## config.mk

```make
export PLATFORM = ihp-sg13g2
export DESIGN_NAME = mem_access_controller
export DESIGN_NICKNAME = d
export VERILOG_FILES = /design/src/rtl/mem_pkg.sv /design/src/rtl/mem_access_controller.sv
export SDC_FILE = /design/constraint.sdc
export NUM_CORES = 1
export LEC_CHECK = 0
export BUFFER_PORTS_ARGS = -buffer_cell sg13g2_buf_4
export CAP_MARGIN = 20
export CORE_MARGIN = 24
export CORE_UTILIZATION = 45
export DETAILED_ROUTE_END_ITERATION = 10
export PLACE_DENSITY = 0.82
export SLEW_MARGIN = 20
export SYNTH_ARGS = -nofsm -noshare
export SYNTH_HDL_FRONTEND = slang
export SYNTH_SLANG_ARGS = --single-unit
```

## constraint.sdc

```tcl
create_clock -name clk -period 1.2 [get_ports clk]
set_input_delay 0.12 -clock clk [delete_from_list [all_inputs] [get_ports clk]]
set_output_delay 0.12 -clock clk [all_outputs]
set_load 0.02 [all_outputs]
```

## src/rtl/mem_pkg.sv

```systemverilog
// Shared constants and encodings for the Memory_Interface initiator.
package mem_pkg;

    localparam int unsigned ADDR_W = 19;
    localparam int unsigned DATA_W = 19;

    typedef enum logic {
        OP_LOAD = 1'b0,
        OP_FILL = 1'b1
    } op_e;

    typedef enum logic [2:0] {
        StIdle,
        StWrite,
        StRdIssue,
        StRdWait,
        StResp
    } mac_state_e;

endpackage

```

## src/rtl/mem_access_controller.sv

```systemverilog
// Burst master for the Memory_Interface: fills (repeated store) and loads with a
// backpressured response channel. Every output except req_ready is registered.
module mem_access_controller
    import mem_pkg::*;
#(
    parameter int unsigned ADDR_W       = mem_pkg::ADDR_W,
    parameter int unsigned DATA_W       = mem_pkg::DATA_W,
    parameter int unsigned READ_LATENCY = 1,
    parameter int unsigned LEN_W        = 3
) (
    input  logic              clk,
    input  logic              rst,
    input  logic              req_valid,
    output logic              req_ready,
    input  logic              req_write,
    input  logic [ADDR_W-1:0] req_addr,
    input  logic [DATA_W-1:0] req_wdata,
    input  logic [LEN_W-1:0]  req_len,
    output logic              resp_valid,
    input  logic              resp_ready,
    output logic [DATA_W-1:0] resp_data,
    output logic              resp_last,
    output logic              done,
    output logic              busy,
    output logic              mem_read,
    output logic              mem_write,
    output logic [ADDR_W-1:0] mem_addr,
    output logic [DATA_W-1:0] mem_wdata,
    input  logic [DATA_W-1:0] mem_rdata
);

    localparam logic [LEN_W:0] OneBeat = (LEN_W+1)'(1);
    localparam logic [1:0]     LatInit = 2'(READ_LATENCY - 1);

    mac_state_e        state_q, state_d;
    logic [LEN_W:0]    beats_q, beats_d;
    logic [1:0]        lat_q, lat_d;
    logic              mem_read_q, mem_read_d;
    logic              mem_write_q, mem_write_d;
    logic [ADDR_W-1:0] mem_addr_q, mem_addr_d;
    logic [DATA_W-1:0] mem_wdata_q, mem_wdata_d;
    logic              resp_valid_q, resp_valid_d;
    logic [DATA_W-1:0] resp_data_q, resp_data_d;
    logic              resp_last_q, resp_last_d;
    logic              done_q, done_d;
    logic              busy_q, busy_d;

    always_comb begin
        state_d      = state_q;
        beats_d      = beats_q;
        lat_d        = lat_q;
        mem_addr_d   = mem_addr_q;
        mem_wdata_d  = mem_wdata_q;
        resp_valid_d = resp_valid_q;
        resp_data_d  = resp_data_q;
        resp_last_d  = resp_last_q;
        done_d       = 1'b0;

        unique case (state_q)
            StIdle: begin
                if (req_valid) begin
                    mem_addr_d  = req_addr;
                    mem_wdata_d = req_wdata;
                    beats_d     = {1'b0, req_len} + OneBeat;
                    state_d     = (op_e'(req_write) == OP_FILL) ? StWrite : StRdIssue;
                end
            end
            StWrite: begin
                if (beats_q == OneBeat) begin
                    state_d = StIdle;
                    done_d  = 1'b1;
                end else begin
                    beats_d    = beats_q - OneBeat;
                    mem_addr_d = mem_addr_q + ADDR_W'(1);
                end
            end
            StRdIssue: begin
                state_d = StRdWait;
                lat_d   = LatInit;
            end
            StRdWait: begin
                if (lat_q == 2'd0) begin
                    resp_valid_d = 1'b1;
                    resp_data_d  = mem_rdata;
                    resp_last_d  = (beats_q == OneBeat);
                    state_d      = StResp;
                end else begin
                    lat_d = lat_q - 2'd1;
                end
            end
            StResp: begin
                if (resp_ready) begin
                    resp_valid_d = 1'b0;
                    resp_last_d  = 1'b0;
                    if (beats_q == OneBeat) begin
                        state_d = StIdle;
                        done_d  = 1'b1;
                    end else begin
                        beats_d    = beats_q - OneBeat;
                        mem_addr_d = mem_addr_q + ADDR_W'(1);
                        state_d    = StRdIssue;
                    end
                end
            end
            default: state_d = StIdle;
        endcase

        // Strobes are derived from the next state so they line up with the state register.
        mem_write_d = (state_d == StWrite);
        mem_read_d  = (state_d == StRdIssue);
        busy_d      = (state_d != StIdle);
    end

    always_ff @(posedge clk) begin
        if (rst) begin
            state_q      <= StIdle;
            beats_q      <= '0;
            lat_q        <= '0;
            mem_read_q   <= 1'b0;
            mem_write_q  <= 1'b0;
            mem_addr_q   <= '0;
            mem_wdata_q  <= '0;
            resp_valid_q <= 1'b0;
            resp_data_q  <= '0;
            resp_last_q  <= 1'b0;
            done_q       <= 1'b0;
            busy_q       <= 1'b0;
        end else begin
            state_q      <= state_d;
            beats_q      <= beats_d;
            lat_q        <= lat_d;
            mem_read_q   <= mem_read_d;
            mem_write_q  <= mem_write_d;
            mem_addr_q   <= mem_addr_d;
            mem_wdata_q  <= mem_wdata_d;
            resp_valid_q <= resp_valid_d;
            resp_data_q  <= resp_data_d;
            resp_last_q  <= resp_last_d;
            done_q       <= done_d;
            busy_q       <= busy_d;
        end
    end

    assign req_ready  = (state_q == StIdle);
    assign resp_valid = resp_valid_q;
    assign resp_data  = resp_data_q;
    assign resp_last  = resp_last_q;
    assign done       = done_q;
    assign busy       = busy_q;
    assign mem_read   = mem_read_q;
    assign mem_write  = mem_write_q;
    assign mem_addr   = mem_addr_q;
    assign mem_wdata  = mem_wdata_q;

endmodule
```

==> Yosys cells after proc, flatten, opt, wreduce, memory -nomap -nowiden <==
Cells that the tools add are included.
{ "totals": {"register_bits": 72, "wordCells": 63} }
{ "op_classes": {"muxes": 25, "n_reduce_logical": 11, "eq_ne": 11, "add_sub_neg": 4} }
{ "op_table": {"columns": ["cell", "n"], "rows": [
  ["2-to-1 mux 19 bit", 3],
  ["case mux 19 bit (3 select lines)", 1],
  ["adder 19 x 1 -> 19 bit, second input constant", 1],
  ["case mux 3 bit (5 select lines)", 1],
  ["2-to-1 mux 3 bit", 4],
  ["2-to-1 mux 4 bit", 3],
  ["case mux 4 bit (3 select lines)", 1],
  ["equality test 3 x 2 -> 1 bit, second input constant", 3],
  ["inequality test 2 bit, second input constant", 4],
  ["equality test 3 x 1 -> 1 bit, second input constant", 2],
  ["2-to-1 mux 2 bit", 3],
  ["case mux 1 bit (2 select lines)", 3],
  ["AND reduction 2 bit", 3],
  ["AND reduction 3 bit", 2],
  ["nonzero test 3 bit", 2],
  ["2-to-1 mux 1 bit", 5],
  ["adder 3 x 1 -> 4 bit, second input constant", 1],
  ["equality test 4 x 1 -> 1 bit, second input constant", 1],
  ["case mux 2 bit (2 select lines)", 1],
  ["nonzero test 2 bit", 2],
  ["subtractor 4 x 1 -> 4 bit, second input constant", 1],
  ["equality test 3 bit, second input constant", 1],
  ["logical NOT 3 bit", 1],
  ["logical NOT 2 bit", 1],
  ["subtractor 2 x 1 -> 2 bit, second input constant", 1]
]} }

==> Logic depth before layout (Yosys ltp) <==
{ "depth": {"ltp_word": 5, "ltp_mapped": 9, "depth_no_buf": 5} }

==> Least setup slack after synthesis <==
Ideal clock, no wire load.
{ "synth_timing": {"path_kind": "reg2reg", "startpoint": "reg state_q[0]", "endpoint": "reg mem_addr_q[0] (netlist: mem_addr[0])", "t_required_ns": 1.062, "arrival_time_ns": 1.098, "stages_incl_launch_ff": 10, "period_less_slack_ns": 1.236, "setup_time_ns": 0.138, "n_path_buf": 4, "path_slack_ns": -0.036, "cell_sequence": "dfrbpq_1 buf_16 nor3_2 and2_1 buf_1 or2_1 buf_8 buf_16 o21ai_1 a221oi_1"} }
{ "synth_via": {"elab_chain_len": 3, "word_cells_on_any_way": 8, "classes_between": "4 x eq/ne; 1 x mux; 3 x reduce/logical"} }
{ "synth_lines": {"columns": ["item", "line", "text"], "rows": [
  ["from (decl)", "mem_access_controller.sv:35", "mac_state_e state_q, state_d;"],
  ["from (signal assigned)", "mem_access_controller.sv:116", "state_q <= StIdle;"],
  ["from (signal assigned)", "mem_access_controller.sv:129", "state_q <= state_d;"],
  ["logical NOT 3 bit *", null, null],
  ["named net req_ready", "mem_access_controller.sv:14", "output logic req_ready,"],
  ["inequality test 2 bit (no source line) / nonzero test 3 bit (equally long branches)", null, null],
  ["AND reduction 3 bit (no source line)", null, null],
  ["to (signal assigned)", "mem_access_controller.sv:134", "mem_addr_q <= mem_addr_d;"],
  ["to (decl)", "mem_access_controller.sv:40", "logic [ADDR_W-1:0] mem_addr_q, mem_addr_d;"]
]} }
Mark *: on every way through the listed nets, which the timed path passes. The rest lies on a longest branch.
A chain may end at the register's enable or synchronous reset.

==> Worst setup path in the final report <==
{ "layout_timing": {"startpoint": "reg state_q[0]", "endpoint": "reg mem_addr_q[9] (netlist: mem_addr[9])"} }
{ "layout_via": {"elab_chain_len": 3, "word_cells_on_any_way": 8, "classes_between": "4 x eq/ne; 1 x mux; 3 x reduce/logical"} }
{ "layout_lines": {"columns": ["item", "line", "text"], "rows": [
  ["equality test 3 bit, or another cell as far along", "mem_access_controller.sv:59", "unique case (state_q)"],
  ["inequality test 2 bit (no source line) / nonzero test 3 bit (equally long branches)", null, null],
  ["AND reduction 3 bit (no source line)", null, null]
]} }
Several ways; a longest one is shown, not always the timed one.

==> out/metrics.csv <==
metric,value,unit
status,"complete, but fails checks",
violated checks,"max-fanout violations, negative setup slack",
Placed Area,0.00939,mm²
Tapcells,0,
crit path max fanout,7,
RePlAce Congestion,0.545,
Pint,5.29,mW
Worst Path Required,1.39,ns
die width,171,µm
Slew HR,91.8,%
"Clk Latency, worst-skew pair",0.33,ns
Metal4 wire len,1.29,mm
Setup WS post-layout,-0.0425,ns
cells after synthesis,432,
xor/xnor share of the synthesized area,0.637,%
Sinks on Clock Net,72,
placed cell count,662,
mux share of post-synthesis cell area,1.06,%
pin count of the biggest net entering global routing,17,
total CTS buffers,17,
RSZ-0062 raised after global routing,yes,
"Setup violations, final",21,
number of routed nets with antenna violations,0,
CP startpoint kind,flop,
hpwl dp,14.2,mm
total grt overflow,0,
Layout area overhead,56.6,%
chip height,171,µm
sw power,1.55,mW
"Slew Viols, Final",0,
crit end category,flop,
final-report hold violation count,0,
Root Driver,buf_4,
DRT Metal2 WL,11.0,mm
die footprint,0.0293,mm²
crit path kind,reg -> reg,
share of cells above drive strength 1,25.5,%
vias in the first global route,4089,
DR vias/cell,5.64,
CTS tree,done,
non-filler instance count after layout,745,
Initial DRC Count,335,
IO Port Bufs,128,
largest family of logic cells by synthesized area,simple AND/OR/NAND/NOR gates,
maximum vdd drop,0.00878,V
PwrDens,638,mW/mm²
dpl ws,-0.0921,ns
first-pass GRT wire length,29.5,mm
core area,0.0144,mm²
Antenna diodes,0,
most common cell in the netlist,nand2_1,
DR WL/cell,26.7,µm
routed vias,4205,
Syn. warnings,1,
Mapped Area,0.00684,mm²
area share of the largest cell type after synthesis,51.6,%
switching power share of the total,22.6,%
CTS Buffer Depth,2,
Final nets,797,
Synth top cells by count,"nand2_1, dfrbpq_1, a21oi_1",
H-Tree Depth,4,
Most used DFF post-synth,dfrbpq_1,
setup_tns,-0.404,ns
Tcrit/Tclk final,104,%
Residual DRC,0,
cell taking the most area after synthesis,dfrbpq_1,
Yosys reg bits,72,
Clk pwr share,26.5,%
WL final,19.9,mm
max-fanout violation count,1,
Static Leak,322,nW
# IOs,129,
antenna violations before repair,0,
simple-gate portion of the synthesized area,24.5,%
Peak Freq,805,MHz
Crit path arrival time,1.44,ns
Reg power frac,53.0,%
"Distinct cells, synth",34,
minimum clock period,1.24,ns
post-synthesis sequential area ratio,51.6,%
leading post-synthesis cells by cell area,"dfrbpq_1, nand2_1, a21oi_1",
clock-pin slew on the worst setup and hold paths,0.03,ns
initial core utilization,47.5,%
design area,0.0107,mm²
compound-cell area share of the yosys netlist,16.0,%
Comb power frac,20.4,%
DR top layer,Metal5,
drt pass-1 iters,4,
GR Util All Layers,9.04,%
max-cap violations,0,
Layout Skew,0.00522,ns
Post-Syn Area per Cell,15.8,µm²
Tightest Pin Transition,0.204,ns
HP Class,in -> reg,
Routed Metal3 length,7.53,mm
num rows,31,
## flip-flops by register name (all words and copies together), names as in the netlist
signal      cells
beats_q         4
resp_last       1
mem_read        1
busy            1
resp_valid      1
mem_addr       19
mem_wdata      19
done            1
lat_q           2
state_q         3
mem_write       1
resp_data      19
## worst max-delay path: stages (launching register included)
cell and delay [ns]:
dfrbpq_2 0.21, nand3b_1 0.16, a221oi_1 0.23, or2_2 0.18
buf_2 0.13, a21oi_1 0.08, nor3_1 0.11
## cell type report
class,count,area [µm²]
Fill cell,626,3690
Sequential cell,72,3530
Timing Repair Buffer,242,3180
Multi-Input combinational cell,318,2940
Tie cell,72,523
Clock buffer,24,443
Inverter,9,49.0
Clock inverter,8,43.5
## power by group through the flow
stage	combinational, mW	sequential, mW	clock (mW)
floorplan	0.587	3.75	0
global placement	1.19	3.64	0
detailed placement	1.23	3.65	0
CTS	1.33	3.62	1.83
global route	1.51	3.64	1.94
finish	1.40	3.63	1.81
## layout by cell type (no fill, tap or decap), types with 8 or more instances in the layout
| cell type | synthesis | layout |
|---|---|---|
| buf_4 | 1 | 136 |
| inv_1 | 9 | 17 |
| dfrbpq_1 | 72 | 69 |
| buf_1 | 18 | 54 |
| dlygate4sd3_1 | 0 | 40 |
| nor2_1 | 25 | 23 |
| and2_1 | 17 | 16 |
| tiehi | 1 | 72 |
| a21oi_1 | 71 | 68 |
| nand2_1 | 92 | 91 |
| buf_2 | 9 | 17 |
| nand3_1 | 8 | 8 |
| buf_8 | 2 | 19 |
| nor3_1 | 10 | 10 |
| o21ai_1 | 30 | 30 |
## through the flow
| step | util [%] | hold WS [ns] | total power [mW] |
|---|---|---|---|
| 6_report | 74.4 | 0.0165 | 6.84 |
| 5_1_grt | 74.4 | 0.0366 | 7.09 |
| 4_1_cts | 73.2 | 0.0145 | 6.78 |
| 3_5_place_dp | 65.2 | 0.282 | 4.88 |
| 3_3_place_gp | 65.2 | 0.286 | 4.83 |
| 2_1_floorplan | - | 0.226 | 4.33 |
## repair_timing
item | in CTS | in global routing
resized for setup | 5 | 21
hold buffers | 39 | 1
setup buffers | 3 | 9
endpoints found under the hold margin | 40 | 1
endpoints found under the setup margin | 25 | 54
pin swaps | 2 | 23
## kinds of logic after synthesis
| logic type | Yosys count |
|---|---|
| and+or+nand+nor | 196 |
| AOI/OAI and AO/OA | 115 |
| DFF | 72 |
| buffers and inverters | 41 |
| muxes | 4 |
| xor gates and xnor gates | 3 |
| other | 1 |
## worst paths after layout
path,from,endpoint,slack (ns),cells after the start
worst max register to register,state_q[0]$_SDFF_PP0_,mem_addr[9]$_SDFFE_PP0P_,-0.04,6
worst min-delay path,req_addr[0],mem_addr[0]$_SDFFE_PP0P_,0.02,3
worst min register to register,mem_wdata[2]$_SDFFE_PP0P_,mem_wdata[2]$_SDFFE_PP0P_,0.30,2
worst max-delay path,state_q[0]$_SDFF_PP0_,mem_addr[9]$_SDFFE_PP0P_,-0.04,6
## per-layer routing
metal | up-vias | global-route usage, %
Metal3 | 229 | 12.0
Metal2 | 1887 | 25.2
Metal1 | 2083 | -
Metal5 | - | 0
Metal4 | 6 | 0.509
(Power assumes the default switching activity.)
